This run uses the IHP SG13G2 PDK with a modified .lib file. The gates' delay, capacitance and power values were changed, so the results differ from those of the original IHP SG13G2. The other PDK files (.lef, .gds, wire RC) are unchanged.

File: config.mk
export PLATFORM = ihp-sg13g2
export DESIGN_NAME = opcode_dispatcher
export DESIGN_NICKNAME = d
export VERILOG_FILES = /design/src/rtl/opcode_dispatcher_pkg.sv /design/src/rtl/opcode_dispatcher_dispatch_counter.sv /design/src/rtl/opcode_dispatcher.sv
export SDC_FILE = /design/constraint.sdc
export NUM_CORES = 1
export LEC_CHECK = 0
export BUFFER_PORTS_ARGS = -buffer_cell sg13g2_buf_2
export CAP_MARGIN = 15
export CORE_MARGIN = 30
export CORE_UTILIZATION = 54
export DETAILED_ROUTE_END_ITERATION = 6
export GPL_TIMING_DRIVEN = 1
export LIB_FILES = /design/modified/sg13g2_stdcell_typ_1p20V_25C.lib
export PLACE_DENSITY = 0.9
export SYNTH_ARGS = -nofsm -noshare
export SYNTH_HDL_FRONTEND = slang
export SYNTH_SLANG_ARGS = --single-unit
export TNS_END_PERCENT = 10
File: constraint.sdc
create_clock -name clk -period 1.7 [get_ports clk]
set_input_delay 0.17 -clock clk [delete_from_list [all_inputs] [get_ports clk]]
set_output_delay 0.17 -clock clk [all_outputs]
set_load 0.005 [all_outputs]
File: src/rtl/opcode_dispatcher_pkg.sv
// Shared opcode encodings, dispatcher state type and opcode classification
// for the motion opcode dispatcher.
package opcode_dispatcher_pkg;

    localparam int OPCODE_BITS = 3;

    localparam logic [OPCODE_BITS-1:0] OP_G00 = 3'd0;
    localparam logic [OPCODE_BITS-1:0] OP_G01 = 3'd1;
    localparam logic [OPCODE_BITS-1:0] OP_G02 = 3'd2;
    localparam logic [OPCODE_BITS-1:0] OP_G03 = 3'd3;

    typedef enum logic [2:0] {
        IDLE,
        TRIGGER,
        WAIT_DONE,
        COOLDOWN,
        ERROR
    } dispatcher_state_t;

    // Only the contiguous G00..G03 block is handled downstream.
    function automatic logic is_supported_op(input logic [31:0] op);
        return op <= 32'(OP_G03);
    endfunction

endpackage

File: src/rtl/opcode_dispatcher_dispatch_counter.sv
// Loadable down-counter with terminal-count flags; shared between the
// done watchdog and the post-operation settle gap.
module dispatch_counter #(
    parameter int WIDTH = 8
) (
    input  logic             clk,
    input  logic             reset,
    input  logic             load,
    input  logic [WIDTH-1:0] load_value,
    input  logic             en,
    output logic             tc,
    output logic             tc_next
);

    logic [WIDTH-1:0] count_reg;
    logic [WIDTH-1:0] count_next;

    always_comb begin
        count_next = count_reg;
        if (load) begin
            count_next = load_value;
        end else if (en && (count_reg != '0)) begin
            count_next = count_reg - WIDTH'(1);
        end
    end

    always_ff @(posedge clk or posedge reset) begin
        if (reset) begin
            count_reg <= '0;
        end else begin
            count_reg <= count_next;
        end
    end

    // tc_next lets the owner register outputs that depend on the count value
    // the counter will hold in the coming cycle.
    assign tc      = (count_reg == '0);
    assign tc_next = (count_next == '0);

endmodule

File: src/rtl/opcode_dispatcher.sv
// Sequences one motion opcode at a time into the processor selector:
// accept, single-cycle trigger, wait for done (watchdogged), settle gap.
module opcode_dispatcher
    import opcode_dispatcher_pkg::*;
#(
    parameter int OP_BITS        = OPCODE_BITS,
    parameter int TIMEOUT_CYCLES = 50_000_000,
    parameter int GAP_CYCLES     = 4
) (
    input  logic               clk,
    input  logic               reset,
    input  logic [OP_BITS-1:0] op_in,
    input  logic               op_valid,
    output logic               op_ready,
    input  logic               abort,
    input  logic               clear_err,
    input  logic               done_in,
    output logic [OP_BITS-1:0] op_out,
    output logic               trigger_out,
    output logic               busy,
    output logic               op_done,
    output logic               err_unsupported,
    output logic               err_timeout
);

    localparam int MAX_COUNT = (TIMEOUT_CYCLES > GAP_CYCLES) ? TIMEOUT_CYCLES : GAP_CYCLES;
    localparam int CNT_W     = $clog2(MAX_COUNT + 1);
    localparam bit WDOG_EN   = (TIMEOUT_CYCLES != 0);
    localparam logic [CNT_W-1:0]   GAP_LOAD  = CNT_W'(GAP_CYCLES - 1);
    localparam logic [CNT_W-1:0]   WDOG_LOAD = WDOG_EN ? CNT_W'(TIMEOUT_CYCLES - 1) : '0;
    localparam logic [OP_BITS-1:0] RESET_OP  = OP_BITS'(OP_G00);

    dispatcher_state_t state_reg, state_next;
    logic [OP_BITS-1:0] op_out_reg, op_out_next;
    logic trigger_reg, trigger_next;
    logic busy_reg, busy_next;
    logic op_done_reg, op_done_next;
    logic err_unsup_reg, err_unsup_next;
    logic err_timeout_reg, err_timeout_next;
    logic suppress_reg, suppress_next;

    logic             cnt_load;
    logic [CNT_W-1:0] cnt_load_value;
    logic             cnt_en;
    logic             cnt_tc;
    logic             cnt_tc_next;
    logic             op_supported;

    assign op_supported = is_supported_op(32'(op_in));

    dispatch_counter #(
        .WIDTH (CNT_W)
    ) u_counter (
        .clk        (clk),
        .reset      (reset),
        .load       (cnt_load),
        .load_value (cnt_load_value),
        .en         (cnt_en),
        .tc         (cnt_tc),
        .tc_next    (cnt_tc_next)
    );

    always_comb begin
        state_next       = state_reg;
        op_out_next      = op_out_reg;
        suppress_next    = suppress_reg;
        err_unsup_next   = 1'b0;
        err_timeout_next = err_timeout_reg && !clear_err;
        cnt_load         = 1'b0;
        cnt_load_value   = GAP_LOAD;
        cnt_en           = 1'b0;

        case (state_reg)
            IDLE: begin
                if (op_valid && !abort) begin
                    if (op_supported) begin
                        op_out_next   = op_in;
                        suppress_next = 1'b0;
                        state_next    = TRIGGER;
                    end else begin
                        err_unsup_next = 1'b1;
                    end
                end
            end
            TRIGGER: begin
                if (abort) begin
                    state_next    = COOLDOWN;
                    cnt_load      = 1'b1;
                    suppress_next = 1'b1;
                end else begin
                    state_next     = WAIT_DONE;
                    cnt_load       = 1'b1;
                    cnt_load_value = WDOG_LOAD;
                end
            end
            WAIT_DONE: begin
                // Abort beats done, done beats timeout.
                if (abort) begin
                    state_next    = COOLDOWN;
                    cnt_load      = 1'b1;
                    suppress_next = 1'b1;
                end else if (done_in) begin
                    state_next = COOLDOWN;
                    cnt_load   = 1'b1;
                end else if (WDOG_EN && cnt_tc) begin
                    state_next       = ERROR;
                    err_timeout_next = 1'b1;
                end else begin
                    cnt_en = WDOG_EN;
                end
            end
            COOLDOWN: begin
                if (abort) begin
                    cnt_load      = 1'b1;
                    suppress_next = 1'b1;
                end else if (cnt_tc) begin
                    state_next = IDLE;
                end else begin
                    cnt_en = 1'b1;
                end
            end
            ERROR: begin
                if (clear_err) begin
                    state_next = IDLE;
                end
            end
            default: state_next = IDLE;
        endcase
    end

    // The last gap cycle already reports completion: busy falls with op_done.
    always_comb begin
        trigger_next = (state_next == TRIGGER);
        busy_next    = (state_next inside {TRIGGER, WAIT_DONE, ERROR}) ||
                       ((state_next == COOLDOWN) && !cnt_tc_next);
        op_done_next = (state_next == COOLDOWN) && cnt_tc_next && !suppress_next;
    end

    always_ff @(posedge clk or posedge reset) begin
        if (reset) begin
            state_reg       <= IDLE;
            op_out_reg      <= RESET_OP;
            trigger_reg     <= 1'b0;
            busy_reg        <= 1'b0;
            op_done_reg     <= 1'b0;
            err_unsup_reg   <= 1'b0;
            err_timeout_reg <= 1'b0;
            suppress_reg    <= 1'b0;
        end else begin
            state_reg       <= state_next;
            op_out_reg      <= op_out_next;
            trigger_reg     <= trigger_next;
            busy_reg        <= busy_next;
            op_done_reg     <= op_done_next;
            err_unsup_reg   <= err_unsup_next;
            err_timeout_reg <= err_timeout_next;
            suppress_reg    <= suppress_next;
        end
    end

    assign op_ready        = (state_reg == IDLE) && !abort && !reset;
    assign op_out          = op_out_reg;
    assign trigger_out     = trigger_reg;
    assign busy            = busy_reg;
    assign op_done         = op_done_reg;
    assign err_unsupported = err_unsup_reg;
    assign err_timeout     = err_timeout_reg;

endmodule

File: ihp-sg13g2_excerpts/config.mk
# Some lines of ihp-sg13g2/config.mk
# A value set with ?= is a default, which the design's own settings replace.
export DONT_USE_CELLS += \
sg13g2_lgcp_1 \
sg13g2_sighold \
sg13g2_slgcp_1 \
sg13g2_dfrbp_2
export IO_PLACER_V ?= Metal2
export IO_PLACER_H ?= Metal3
export CORE_MARGIN ?= 17.5
export PLACE_DENSITY ?= 0.65
export MIN_ROUTING_LAYER    ?= Metal2
export MAX_ROUTING_LAYER    ?= Metal5
File: ihp-sg13g2_excerpts/tech.lef
# Some lines of ihp-sg13g2/lef/sg13g2_tech.lef
LAYER Metal2
  TYPE ROUTING ;
  DIRECTION VERTICAL ;
  PITCH 0.48 ;
  WIDTH 0.20 ;
END Metal2
LAYER Metal3
  TYPE ROUTING ;
  DIRECTION HORIZONTAL ;
  PITCH 0.42 ;
  WIDTH 0.20 ;
END Metal3
LAYER Metal4
  TYPE ROUTING ;
  DIRECTION VERTICAL ;
  PITCH 0.48 ;
  WIDTH 0.20 ;
END Metal4
LAYER Metal5
  TYPE ROUTING ;
  DIRECTION HORIZONTAL ;
  PITCH 0.42 ;
  WIDTH 0.20 ;
END Metal5
# Some lines of ihp-sg13g2/lef/sg13g2_stdcell.lef
SITE CoreSite
  CLASS CORE ;
  SIZE 0.48 BY 3.78 ;
END CoreSite
File: ihp-sg13g2_excerpts/setRC.tcl
# Some lines of ihp-sg13g2/setRC.tcl
# kohm/um and pF/um, for estimates until the routed wires are extracted.
set_layer_rc -layer Metal2 -resistance 2.53519E-03 -capacitance 1.69121E-04
set_layer_rc -layer Metal3 -resistance 1.54329E-03 -capacitance 1.82832E-04
set_layer_rc -layer Metal4 -resistance 6.31424E-04 -capacitance 1.66454E-04
set_layer_rc -layer Metal5 -resistance 6.84051E-04 -capacitance 8.57431E-05
set_wire_rc -signal -resistance 2.07259E-03 -capacitance 1.73072E-04
set_wire_rc -clock -resistance 2.48603E-03 -capacitance 1.44812E-04
File: ihp-sg13g2_excerpts/modified/cells.lib
/* modified .lib: these are not the original PDK's values */
/* Excerpt of the modified library that the flow read. Cells: for some kinds of gate, the type with
   the most instances after synthesis (run 1). It also covers part of the worst setup path after
   synthesis (run 1). Delay tables are given for some arcs of that path, cut to the rows and columns
   near its slews and loads. Where several tables fit an arc's edges, the slowest sets its delay;
   tables that set no delay on this path are left out. The other tables are samples, cut to their
   first index points. Other cells, attributes and tables are omitted. */
/* /design/modified/sg13g2_stdcell_typ_1p20V_25C.lib (modified) */
library (sg13g2_stdcell_typ_1p20V_25C) {
  delay_model : table_lookup;
  capacitive_load_unit (1,pf);
  leakage_power_unit : "1pW";
  time_unit : "1ns";
  voltage_unit : "1V";
  input_threshold_pct_fall : 50;
  input_threshold_pct_rise : 50;
  nom_voltage : 1.2;
  output_threshold_pct_fall : 50;
  output_threshold_pct_rise : 50;
  slew_lower_threshold_pct_fall : 20;
  slew_lower_threshold_pct_rise : 20;
  slew_upper_threshold_pct_fall : 80;
  slew_upper_threshold_pct_rise : 80;
  power_lut_template (POWER_7x7ds1) {
    variable_1 : input_transition_time;
    variable_2 : total_output_net_capacitance;
  }
  lu_table_template (TIMING_DELAY_7x7ds1) {
    variable_1 : input_net_transition;
    variable_2 : total_output_net_capacitance;
  }
  power_lut_template (passive_POWER_7x1ds1) {
    variable_1 : input_transition_time;
  }
  cell (sg13g2_a21oi_1) {
    area : 9.072;
    cell_leakage_power : 76.6996;
    pin (Y) {
      direction : "output";
      function : "!((A1*A2)+B1)";
    }
    pin (A1) {
      direction : "input";
      capacitance : 0.002381;
    }
    pin (A2) {
      direction : "input";
      capacitance : 0.0024091;
    }
    pin (B1) {
      direction : "input";
      capacitance : 0.00227385;
    }
  }
  cell (sg13g2_a221oi_1) {
    area : 14.5152;
    pin (Y) {
      direction : "output";
      function : "!((A1*A2)+(B1*B2)+C1)";
      timing () {
        related_pin : "A1";
        timing_sense : negative_unate;
        timing_type : combinational;
        when : "(A2 * B1 * !B2 * !C1)";
        cell_rise (TIMING_DELAY_7x7ds1) {
          index_1 ("0.0186, 0.0966");
          index_2 ("0.001, 0.0234");
          values ( \
            "0.146302, 0.42107", \
            "0.185138, 0.462786" \
          );
        }
      }
    }
    pin (A1) {
      direction : "input";
      capacitance : 0.00234357;
    }
    pin (A2) {
      direction : "input";
      capacitance : 0.00237195;
    }
    pin (B1) {
      direction : "input";
      capacitance : 0.00231038;
    }
    pin (B2) {
      direction : "input";
      capacitance : 0.00238627;
    }
    pin (C1) {
      direction : "input";
      capacitance : 0.00225616;
    }
  }
  cell (sg13g2_and3_2) {
    area : 12.7008;
    pin (X) {
      direction : "output";
      function : "(A*B*C)";
      timing () {
        related_pin : "A";
        timing_sense : positive_unate;
        timing_type : combinational;
        cell_rise (TIMING_DELAY_7x7ds1) {
          index_1 ("0.0966, 0.174");
          index_2 ("0.001, 0.0468");
          values ( \
            "0.196559, 0.31615", \
            "0.23336, 0.355045" \
          );
        }
      }
    }
    pin (A) {
      direction : "input";
      capacitance : 0.00301426;
    }
    pin (B) {
      direction : "input";
      capacitance : 0.00297827;
    }
    pin (C) {
      direction : "input";
      capacitance : 0.00298285;
    }
  }
  cell (sg13g2_and4_1) {
    area : 14.5152;
    cell_leakage_power : 123.046;
    pin (X) {
      direction : "output";
      function : "(A*B*C*D)";
    }
    pin (A) {
      direction : "input";
      capacitance : 0.00279633;
    }
    pin (B) {
      direction : "input";
      capacitance : 0.00294503;
    }
    pin (C) {
      direction : "input";
      capacitance : 0.0029396;
    }
    pin (D) {
      direction : "input";
      capacitance : 0.002949;
    }
  }
  cell (sg13g2_buf_1) {
    area : 7.2576;
    cell_leakage_power : 72.8092;
    pin (X) {
      direction : "output";
      function : "A";
    }
    pin (A) {
      direction : "input";
      capacitance : 0.0026029;
    }
  }
  cell (sg13g2_buf_4) {
    area : 14.5152;
    pin (X) {
      direction : "output";
      function : "A";
      timing () {
        related_pin : "A";
        timing_sense : positive_unate;
        timing_type : combinational;
        cell_fall (TIMING_DELAY_7x7ds1) {
          index_1 ("0.0186, 0.0966, 0.174");
          index_2 ("0.001, 0.0936");
          values ( \
            "0.0705624, 0.14311", \
            "0.112825, 0.186512", \
            "0.140713, 0.216758" \
          );
        }
      }
    }
    pin (A) {
      direction : "input";
      capacitance : 0.00425747;
    }
  }
  cell (sg13g2_dfrbpq_1) {
    area : 48.9888;
    cell_leakage_power : 495.201;
    pin (Q) {
      direction : "output";
      function : "IQ";
      timing () {
        related_pin : "CLK";
        timing_sense : non_unate;
        timing_type : rising_edge;
        cell_fall (TIMING_DELAY_7x7ds1) {
          index_1 ("0.0186, 0.0966, 0.174");
          index_2 ("0.001, 0.0234, 0.039");
          values ( \
            "0.141942, 0.192389, 0.224233", \
            "0.176542, 0.227105, 0.259075", \
            "0.199803, 0.250338, 0.282273" \
          );
        }
      }
    }
    pin (CLK) {
      direction : "input";
      capacitance : 0.00240962;
      internal_power () {
        rise_power (passive_POWER_7x1ds1) {
          index_1 ("0.0186, 0.0966, 0.174");
          values ( \
            "0.0058548, 0.00565007, 0.00566406" \
          );
        }
      }
    }
    pin (D) {
      direction : "input";
      capacitance : 0.00123507;
    }
    pin (RESET_B) {
      direction : "input";
      capacitance : 0.00442539;
    }
    ff (IQ,IQN) {
      clear : "RESET_B'";
      clocked_on : "CLK";
      next_state : "D";
    }
  }
  cell (sg13g2_inv_1) {
    area : 5.4432;
    cell_leakage_power : 47.2524;
    pin (Y) {
      direction : "output";
      function : "!(A)";
      timing () {
        related_pin : "A";
        timing_sense : negative_unate;
        timing_type : combinational;
        cell_rise (TIMING_DELAY_7x7ds1) {
          index_1 ("0.0186, 0.0966, 0.174");
          index_2 ("0.001, 0.0234, 0.039");
          values ( \
            "0.0185082, 0.0764072, 0.115323", \
            "0.0358501, 0.114641, 0.155108", \
            "0.0445134, 0.144927, 0.190113" \
          );
        }
      }
    }
    pin (A) {
      direction : "input";
      capacitance : 0.00309685;
    }
  }
  cell (sg13g2_mux2_1) {
    area : 18.144;
    cell_leakage_power : 160.12;
    pin (X) {
      direction : "output";
      function : "(!S*A0)+(S*A1)";
      timing () {
        related_pin : "A0";
        timing_sense : positive_unate;
        timing_type : combinational;
        cell_rise (TIMING_DELAY_7x7ds1) {
          index_1 ("0.0186, 0.0966, 0.174");
          index_2 ("0.001, 0.0234");
          values ( \
            "0.0878716, 0.166418", \
            "0.127371, 0.206288", \
            "0.154251, 0.234161" \
          );
        }
      }
    }
    pin (A0) {
      direction : "input";
      capacitance : 0.00328105;
    }
    pin (A1) {
      direction : "input";
      capacitance : 0.00340384;
    }
    pin (S) {
      direction : "input";
      capacitance : 0.00595937;
    }
  }
  cell (sg13g2_nand3_1) {
    area : 9.072;
    cell_leakage_power : 91.544;
    pin (Y) {
      direction : "output";
      function : "!(A*B*C)";
      timing () {
        related_pin : "A";
        timing_sense : negative_unate;
        timing_type : combinational;
        cell_fall (TIMING_DELAY_7x7ds1) {
          index_1 ("0.0186, 0.0966");
          index_2 ("0.001, 0.0234, 0.039");
          values ( \
            "0.0408545, 0.167626, 0.254175", \
            "0.0645612, 0.201885, 0.288927" \
          );
        }
      }
    }
    pin (A) {
      direction : "input";
      capacitance : 0.00227502;
    }
    pin (B) {
      direction : "input";
      capacitance : 0.0023775;
    }
    pin (C) {
      direction : "input";
      capacitance : 0.00235354;
    }
  }
  cell (sg13g2_nor2_1) {
    area : 7.2576;
    cell_leakage_power : 81.265;
    pin (Y) {
      direction : "output";
      function : "!(A+B)";
      internal_power () {
        related_pin : "B";
        rise_power (POWER_7x7ds1) {
          index_1 ("0.0186, 0.0966");
          index_2 ("0.001, 0.0234");
          values ( \
            "0.00122381, 0.00145271", \
            "0.0011781, 0.00131394" \
          );
        }
      }
    }
    pin (A) {
      direction : "input";
      capacitance : 0.00294946;
    }
    pin (B) {
      direction : "input";
      capacitance : 0.00283149;
    }
  }
  cell (sg13g2_nor4_2) {
    area : 21.7728;
    pin (Y) {
      direction : "output";
      function : "!(A+B+C+D)";
      timing () {
        related_pin : "A";
        timing_sense : negative_unate;
        timing_type : combinational;
        cell_rise (TIMING_DELAY_7x7ds1) {
          index_1 ("0.0186, 0.0966");
          index_2 ("0.001, 0.0468");
          values ( \
            "0.112316, 0.389975", \
            "0.138027, 0.416241" \
          );
        }
      }
    }
    pin (A) {
      direction : "input";
      capacitance : 0.00558611;
    }
    pin (B) {
      direction : "input";
      capacitance : 0.00554565;
    }
    pin (C) {
      direction : "input";
      capacitance : 0.0055019;
    }
    pin (D) {
      direction : "input";
      capacitance : 0.00536795;
    }
  }
  cell (sg13g2_o21ai_1) {
    area : 9.072;
    cell_leakage_power : 74.7176;
    pin (Y) {
      direction : "output";
      function : "!((A1+A2)*B1)";
      timing () {
        related_pin : "A1";
        timing_sense : negative_unate;
        timing_type : combinational;
        cell_rise (TIMING_DELAY_7x7ds1) {
          index_1 ("0.0186, 0.0966");
          index_2 ("0.001, 0.0234");
          values ( \
            "0.0862255, 0.288479", \
            "0.122999, 0.330281" \
          );
        }
      }
      internal_power () {
        related_pin : "B1";
        rise_power (POWER_7x7ds1) {
          index_1 ("0.0186, 0.0966");
          index_2 ("0.001, 0.0234");
          values ( \
            "0.00100116, 0.00130476", \
            "0.000910496, 0.00116523" \
          );
        }
      }
    }
    pin (A1) {
      direction : "input";
      capacitance : 0.00384357;
    }
    pin (A2) {
      direction : "input";
      capacitance : 0.00380828;
    }
    pin (B1) {
      direction : "input";
      capacitance : 0.00365898;
    }
  }
  cell (sg13g2_or2_1) {
    area : 9.072;
    cell_leakage_power : 64.3412;
    pin (X) {
      direction : "output";
      function : "(A+B)";
    }
    pin (A) {
      direction : "input";
      capacitance : 0.00254281;
    }
    pin (B) {
      direction : "input";
      capacitance : 0.00236603;
    }
  }
  cell (sg13g2_or4_1) {
    area : 14.5152;
    pin (X) {
      direction : "output";
      function : "(A+B+C+D)";
      timing () {
        related_pin : "C";
        timing_sense : positive_unate;
        timing_type : combinational;
        cell_fall (TIMING_DELAY_7x7ds1) {
          index_1 ("0.0186, 0.0966, 0.174");
          index_2 ("0.001, 0.0234");
          values ( \
            "0.219434, 0.333798", \
            "0.253262, 0.368469", \
            "0.281465, 0.397799" \
          );
        }
      }
    }
    pin (A) {
      direction : "input";
      capacitance : 0.00266549;
    }
    pin (B) {
      direction : "input";
      capacitance : 0.00257206;
    }
    pin (C) {
      direction : "input";
      capacitance : 0.00253832;
    }
    pin (D) {
      direction : "input";
      capacitance : 0.00245376;
    }
  }
  cell (sg13g2_xor2_1) {
    area : 14.5152;
    cell_leakage_power : 134.916;
    pin (X) {
      direction : "output";
      function : "(A^B)";
      timing () {
        related_pin : "A";
        timing_sense : non_unate;
        timing_type : combinational;
        cell_rise (TIMING_DELAY_7x7ds1) {
          index_1 ("0.0186, 0.0966, 0.174");
          index_2 ("0.001, 0.0234, 0.039");
          values ( \
            "0.0616625, 0.2002, 0.295085", \
            "0.0917066, 0.234955, 0.330148", \
            "0.110093, 0.264212, 0.360201" \
          );
        }
      }
    }
    pin (A) {
      direction : "input";
      capacitance : 0.00528565;
    }
    pin (B) {
      direction : "input";
      capacitance : 0.00472476;
    }
  }
}
Results with the modified .lib:
==> Cells and area after synthesis (run 1), for the excerpt's cell types <==
{ "synth_cell_usage": {"columns": ["lib_cell", "count", "area_um2"], "rows": [
  ["dfrbpq_1", 38, 1861.6],
  ["nor2_1", 23, 166.9],
  ["o21ai_1", 19, 172.4],
  ["nand3_1", 16, 145.2],
  ["inv_1", 15, 81.6],
  ["a21oi_1", 11, 99.8],
  ["or2_1", 8, 72.6],
  ["and4_1", 4, 58.1],
  ["xor2_1", 4, 58.1],
  ["buf_1", 4, 29.0],
  ["nor4_2", 3, 65.3],
  ["mux2_1", 3, 54.4],
  ["a221oi_1", 3, 43.5],
  ["or4_1", 3, 43.5],
  ["buf_4", 2, 29.0],
  ["and3_2", 2, 25.4],
  ["types not in the excerpt (18)", 81, 874.4],
  ["total", 239, 3880.9]
]} }

==> Slew, load and delay along the worst setup path after synthesis (run 1) <==
Ideal clock, no wire load.
{ "synth_launch": {"path_type": "reg2reg", "launch_clk_at_ns": 0.0000} }
{ "synth_path_arcs": {"columns": ["lib_cell", "pins", "edges", "in_slew_ns", "fanout", "output_load_pF", "cell_delay_ns"], "rows": [
  ["dfrbpq_1", "CLK to Q", "rise to fall", 0.0000, 5, 0.0197, 0.1758],
  ["nor4_2", "A to Y", "fall to rise", 0.0627, 4, 0.0106, 0.1848],
  ["and3_2", "A to X", "rise to rise", 0.1539, 6, 0.0145, 0.2595],
  ["nand3_1", "A to Y", "rise to fall", 0.0788, 1, 0.0041, 0.0777],
  ["buf_4", "A to X", "fall to fall", 0.0652, 10, 0.0237, 0.1137],
  ["a221oi_1", "A1 to Y", "fall to rise", 0.0387, 3, 0.0079, 0.2413],
  ["nand3_1", "B to Y", "rise to fall", 0.2288, 1, 0.0025, 0.1077],
  ["or4_1", "C to X", "fall to fall", 0.0676, 1, 0.0056, 0.2641],
  ["nor4_2", "B to Y", "fall to rise", 0.0664, 1, 0.0012, 0.1245]
]} }
{ "synth_capture": {"t_arrival_ns": 1.5491, "required_ns": 1.5755, "setup_slack_ns": 0.0263} }

Results with the modified .lib:
==> summary.md, run 1 <==
| Metric | Value |
|---|---|
| Status | `complete, but fails checks` |
| Failing checks | `setup timing` |
| Largest net degree at the start of global routing | `9` |
| ANT nets after route | `0` |
| Initial detailed-routing violation count | `about 180` |
| Worst Tran Pin Value | `between 300 and 400 ps` |
| Worst hold-check path type | `in2reg` |
| First drt pass iteration count | `4` |
| Routability Congestion | `between 0.5 and 0.6` |
| First-pass GRT wire length | `~12000 um` |
| Crit start category | `register` |
| Num CTS Buffers | `9` |
| TritonCTS Sinks | `38` |
| Tmin final | `1810 ps` |
| Row cnt | `22` |
| Fraction of layout cells with a size suffix above 1 | `17.5%` |
| XOR/XNOR share of the synthesized area | `between 2 and 3%` |
| Pins over their fanout limit | `0` |
| Die Area | `around 21000 sq um` |
| Largest family of logic cells by synthesized area | `simple AND/OR/NAND/NOR gates` |
| Period utilization | `107%` |
| Fin worst setup slack | `-113 ps` |
| CTS Hold Bufs | `0` |
| # port buffers | `17` |
| Worst setup EP type | `register` |
| Rel. slew slack | `roughly 88%` |
| Die height | `between 100 and 150 um` |
| Mux cell area share after synthesis | `approximately 1.4%` |
| Tot Pwr | `1.78 mW` |
| Synth warn | `1` |
| Global route overflow | `0` |
| Fin. max-slew vios | `0` |
| Initial antenna violation count | `0` |
| Worst R2R Setup Slack | `-110 ps` |
| Compound-Gate Fraction of Synth Area | `between 9 and 10%` |
| Post-Syn Instances | `approximately 240` |
| Max_cap viols | `0` |
| Final wirelength | `8010 um` |
| H-Tree Depth | `3` |
| Crit Path Max Fanout | `5` |
| Final Hold Vio Count | `0` |
| Initial core utilization | `between 50% and 60%` |
| Nets | `about 320` |
| FF+latch count, synth | `38` |
| Busiest grt layer | `Metal2` |
| Pleak | `~140 nW` |
| Mean post-synth cell area | `roughly 16 sq um` |
| Via count | `approximately 2100` |
| Tot GR Track Use | `a little over 5%` |
| Placed cell areas | `4270 sq um` |
| Synth top cells by count | `38 x dfrbpq_1, 23 x nor2_1, 19 x o21ai_1` |
| Io pins | `18` |
| Unrepaired setup endpoints after global routing | `yes` |
| Area leader, netlist | `dfrbpq_1` |
| Sequential area share after synthesis | `48.0%` |
| FMAX | `551 MHz` |
| Detailed placement HPWL | `between 6000 and 7000 um` |
| Worst skew pair latency | `about 270 ps` |
| Well Taps | `0` |
| Simple-gate share of the synthesized area | `33.8%` |
| CP arrival | `~2000 ps` |
| Vias in the first global route | `2008` |
| Top-area cell type share of the netlist area | `~48%` |
| Most frequent cell after synthesis | `dfrbpq_1` |
| Chip Width | `roughly 140 um` |
| Clk_skew | `just over 5 ps` |
| Peak supply drop | `between 0.002 and 0.003 V` |
| Routed wire per std cell | `25.5 um` |
| Final setup viols | `4` |
| Worst-path clk slew | `around 40 ps` |
| Main synth FF type | `dfrbpq_1` |
| Metal4 track demand over resource | `0.190%` |
| Synth Net Count | `between 200 and 250` |
| Power Density | `about 400 nW/um^2` |
| CORE AREA | `between 7000 and 8000 sq um` |
| Drc violations | `0` |
| Vias per cell | `6.81` |
| CTS tree | `built` |
| Synth top area cells | `dfrbpq_1 48%, o21ai_1 4.4%, nor2_1 4.3%` |
| Grt Metal2 use | `roughly an eighth` |
| Synth unique cells | `34` |
| Max FFs per register | `26` |
| Mapped cell area | `slightly below 4000 sq um` |
| Worst setup path class | `reg2reg` |
| Post-route cell area | `approximately 4600 sq um` |
| P&R area growth vs syn | `17.5%` |
| Critical Path RT | `roughly 1800 ps` |
| Metal3 usage in global routing | `7.79%` |
| Antenna Cells | `0` |
| Clk buf depth | `2` |
| Root Driver | `buf_4` |
power by group:
group	internal [mW]	switching (mW)
Clock	0.130	0.182
Combinational	0.223	0.458
Sequential	0.724	0.0668
layout make-up:
class,instances,area (sq um)
clock buffers,11,145
fillers,367,2470
inverters,15,81.6
multi-input cells,179,1900
flip-flops and latches,38,1870
repair buffers,71,564
kinds of logic after synthesis:
| group | count (synthesis) |
|---|---|
| flip-flops | 38 |
| multiplexers | 3 |
| XOR/XNOR | 7 |
| AND/OR/NAND/NOR | 130 |
| AO/OA/AOI/OAI | 39 |
| buffers and inverters | 22 |
what timing repair did:
action,in CTS,in global routing
cloned,0,0
setup endpoints to repair,2,8
setup buffers,4,6
pin swaps,2,12
resized for setup,4,9
metrics by stage:
stage                     setup slack [ps]  hold WS, ps  utilization, %  instances  TNS [ps]
after global routing                  -150         38.0            64.9        314      -492
after floorplan                       26.3          247               -        239         0
final                                 -113         66.6            64.9        314      -276
after CTS                             7.65         54.6            63.8        308         0
after detailed placement             -64.8          265            60.8        293      -181
after global placement                31.6          249            60.8        293         0
worst paths after layout:
path | startpoint | to | cells past startpoint
worst max-delay path | u_counter.count_reg[2] | op_done | 7
worst min-delay path | op_in[2] | err_unsupported | 3
worst max register to register | u_counter.count_reg[2] | op_done | 7
worst min register to register | op_out[2] | op_out[2] | 1
max in group asynchronous | reset | u_counter.count_reg[4] | 4
min in group asynchronous | reset | u_counter.count_reg[12] | 3
cell usage in the layout, fill, tap and decap left out, drive strengths merged:
cell	Yosys	final
buf	7	82
dfrbpq	38	38
nor2	27	27
o21ai	19	19
nand3	16	16
inv	15	15
nand4	12	12
nand2	12	12
nor3	12	12
a21oi	11	11
nor4	10	10
or2	8	8
nor2b	8	8
and4	5	5
and3	5	5
nand3b	4	4
or3	4	4
xor2	4	4
or4	3	3
a221oi	3	3
a21o	3	3
xnor2	3	3
mux2	3	3
a22oi	3	3
nand2b	3	3
and2	1	1
worst max-delay path: stages (launching register included):
cell      delay [ps]
dfrbpq_2         190
or4_1            310
nor3_2           190
nand3_1          160
a221oi_1         300
nand3_1          130
or4_1            280
nor4_2           130
layer usage:
layer / share of wire [%] / routed length [um] / up-vias
Metal1: - / - / 1046
Metal2: 50 / 3990 / 993
Metal3: 43 / 3420 / 100
Metal4: 7.5 / 599 / 0
Metal5: 0 / 0 / -
Power figures use the tool's default switching activity.
==> run 2, diff against run 1 <==
- ABC_AREA: default -> 1
- RECOVER_POWER: default -> 25
Results with the modified .lib:
==> run 2 against run 1 <==
Compared with the run above: the flow now finishes without violations; non-clock buffer count shrank 17; clock power grew 4%; clock skew is essentially flat; critical path depth rose by 14; register-to-register slack gained 150 ps; synthesized cell count increased by 32%; wire length down 4.3%; power rose by 8.1%; sequential power up 7.2%; critical path type unchanged.
==> summary.md, run 2 <==
| Metric | Value |
|---|---|
| Num CTS Buffers | `9` |
| Clk buf depth | `2` |
| FF+latch count, synth | `38` |
| Worst Tran Pin Value | `slightly above 500 ps` |
| Max_cap viols | `0` |
| Simple-gate share of the synthesized area | `42.6%` |
| Main synth FF type | `dfrbpq_1` |
| Routability Congestion | `~0.5` |
| Period utilization | `a little over nine tenths` |
| Synth Net Count | `between 300 and 400` |
| Mean post-synth cell area | `approximately 13 sq um` |
| Fin worst setup slack | `between 30 and 40 ps` |
| Sequential area share after synthesis | `a little under half` |
| Hold_sp | `clear_err` |
| Final setup viols | `0` |
| Setup crit start | `u_counter.count_reg[11]` |
| Io pins | `18` |
| TritonCTS Sinks | `38` |
| Pleak | `between 150 and 200 nW` |
| Tmin final | `1660 ps` |
| Fin. max-slew vios | `0` |
| Worst-path clk slew | `around 50 ps` |
| Top-area cell type share of the netlist area | `45.9%` |
| Drc violations | `0` |
| Via count | `approximately 2200` |
| Die Area | `~22000 sq um` |
| Post-route cell area | `4750 sq um` |
| Max FFs per register | `26` |
| Nets | `between 300 and 400` |
| Worst hold-check path type | `in2reg` |
| Tot Pwr | `around 1.9 mW` |
| P&R area growth vs syn | `17.0%` |
| Vias per cell | `roughly 5.8` |
| Detailed placement HPWL | `5550 um` |
| H-Tree Depth | `3` |
| Worst setup EP type | `register` |
| # port buffers | `17` |
| Commonest non-fill, non-tap cell in the layout | `nand2_1` |
| Placed cell areas | `4280 sq um` |
| Fraction of layout cells with a size suffix above 1 | `approximately 30%` |
| Crit start category | `register` |
| CORE AREA | `around 7000 sq um` |
| Power Density | `406 nW/um^2` |
| Post-Syn Instances | `approximately 320` |
| Unrepaired setup endpoints after global routing | `yes` |
| FMAX | `around 600 MHz` |
| Root Driver | `buf_4` |
| Peak supply drop | `approximately 0.0053 V` |
| Pins over their fanout limit | `0` |
| XOR/XNOR share of the synthesized area | `0%` |
| Tot GR Track Use | `around 4.5%` |
| Initial core utilization | `a little under three fifths` |
| Synth unique cells | `27` |
| WHS | `~75 ps` |
| TNS Setup | `0 ps` |
| Pre-CTS WS | `-1.48 ps` |
| Initial detailed-routing violation count | `approximately 140` |
| Worst setup path class | `reg2reg` |
| First-pass GRT wire length | `approximately 11000 um` |
| Mux cell area share after synthesis | `0.894%` |
| Antenna Cells | `0` |
| Finished Core Util | `66.1%` |
| Synth warn | `1` |
| Routed wire per std cell | `between 20 and 25 um` |
| Global route overflow | `0` |
| Row cnt | `22` |
| Mapped cell area | `between 4000 and 5000 sq um` |
| Clk_skew | `~5.5 ps` |
| First drt pass iteration count | `4` |
| Well Taps | `0` |
| Critical Path RT | `1860 ps` |
| Synth top area cells | `dfrbpq_1 46%, nand2_1 19%, inv_1 6.7%` |
| FF-to-FF Start | `u_counter.count_reg[11]` |
| Initial antenna violation count | `0` |
| Largest net degree at the start of global routing | `9` |
| Worst skew pair latency | `about 260 ps` |
| Most frequent cell after synthesis | `nand2_1` |
| Rel. slew slack | `between 70% and 80%` |
| Placed insts | `around 340` |
| Final wirelength | `about 7700 um` |
| Layout Cells excl Fill | `around 380` |
| Largest family of logic cells by synthesized area | `simple AND/OR/NAND/NOR gates` |
| CP arrival | `between 1500 and 2000 ps` |
| Most frequent cells in the layout | `93 x nand2_1, 44 x inv_1, 39 x buf_1` |
| CTS tree | `built` |
| Synth top cells by count | `105 x nand2_1, 50 x inv_1, 38 x dfrbpq_1` |
| Compound-Gate Fraction of Synth Area | `approximately 2.2%` |
| Status | `finished clean` |
| Chip Width | `between 100 and 150 um` |
| Final Hold Vio Count | `0` |
| Vias in the first global route | `1989` |
| Die height | `147 um` |
| Crit Path Max Fanout | `5` |
| ANT nets after route | `0` |
| Area leader, netlist | `dfrbpq_1` |
-- run 2: cell types whose count changed after synthesis, sizes merged, moves of 4 or more --
cell	before	now
nor2	27	39
a21oi	11	2
nand2	12	119
nor2b	8	3
nor4	10	3
or2	8	1
o21ai	19	5
inv	15	54
xor2	4	0
and3	5	0
or3	4	0
and4	5	0
-- run 2: logic make-up after synthesis --
group / count (synthesis)
simple gates: 208
flops: 38
compound gates: 9
buf+inv: 58
mux: 2
-- run 2: per-layer routing --
layer   wire length (um)  GRT usage, %  part of all wire (%)
Metal4               415             0                   5.4
Metal3              2980          6.80                    39
Metal2              4270          11.7                    56
Metal5                 9             0                  0.12
-- run 2: cell type report --
cell class / instances / area [sq um]
Fill cell: 353 / 2430
Multi-Input combinational cell: 219 / 1960
Sequential cell: 38 / 1900
Timing Repair Buffer: 54 / 423
Inverter: 54 / 319
Clock buffer: 11 / 145
-- run 2: critical path, cell delays in order (launching register included) --
cell      delay (ps)
dfrbpq_2         200
inv_2             30
nand2_2           40
nor2_2            40
nand2_2           30
nor2_2            30
nand2_2           50
nand4_1          180
nor2_2           110
nand3_1          140
inv_2             70
nand4_1          160
nand2_1           80
nand2_2           40
nand2_2           30
nand2_2           50
inv_2             30
nand2_2           40
nor2_2            70
nand2_2           70
nand2_2           30
nand2_2           30
-- run 2: path summary, 6_finish.rpt --
kind	to	slack, ps	cells after the start
worst max-delay path	busy	40	21
worst min-delay path	err_timeout	80	2
worst max register to register	busy	40	21
worst min register to register	op_out[2]	250	2
max in group asynchronous	u_counter.count_reg[21]	1130	3
min in group asynchronous	u_counter.count_reg[2]	260	2
-- run 2: where the power goes --
| part | switching, mW | total [mW] | internal, mW |
|---|---|---|---|
| clock | 0.193 | 0.323 | 0.130 |
| combinational | 0.515 | 0.757 | 0.242 |
| sequential | 0.0821 | 0.848 | 0.766 |
-- run 2: timing repair --
action                                  CTS  global route
hold buffers                              0             0
pin swaps                                 0            21
endpoints found under the setup margin    1             2
setup buffers                             0            22
resized for setup                         1            57
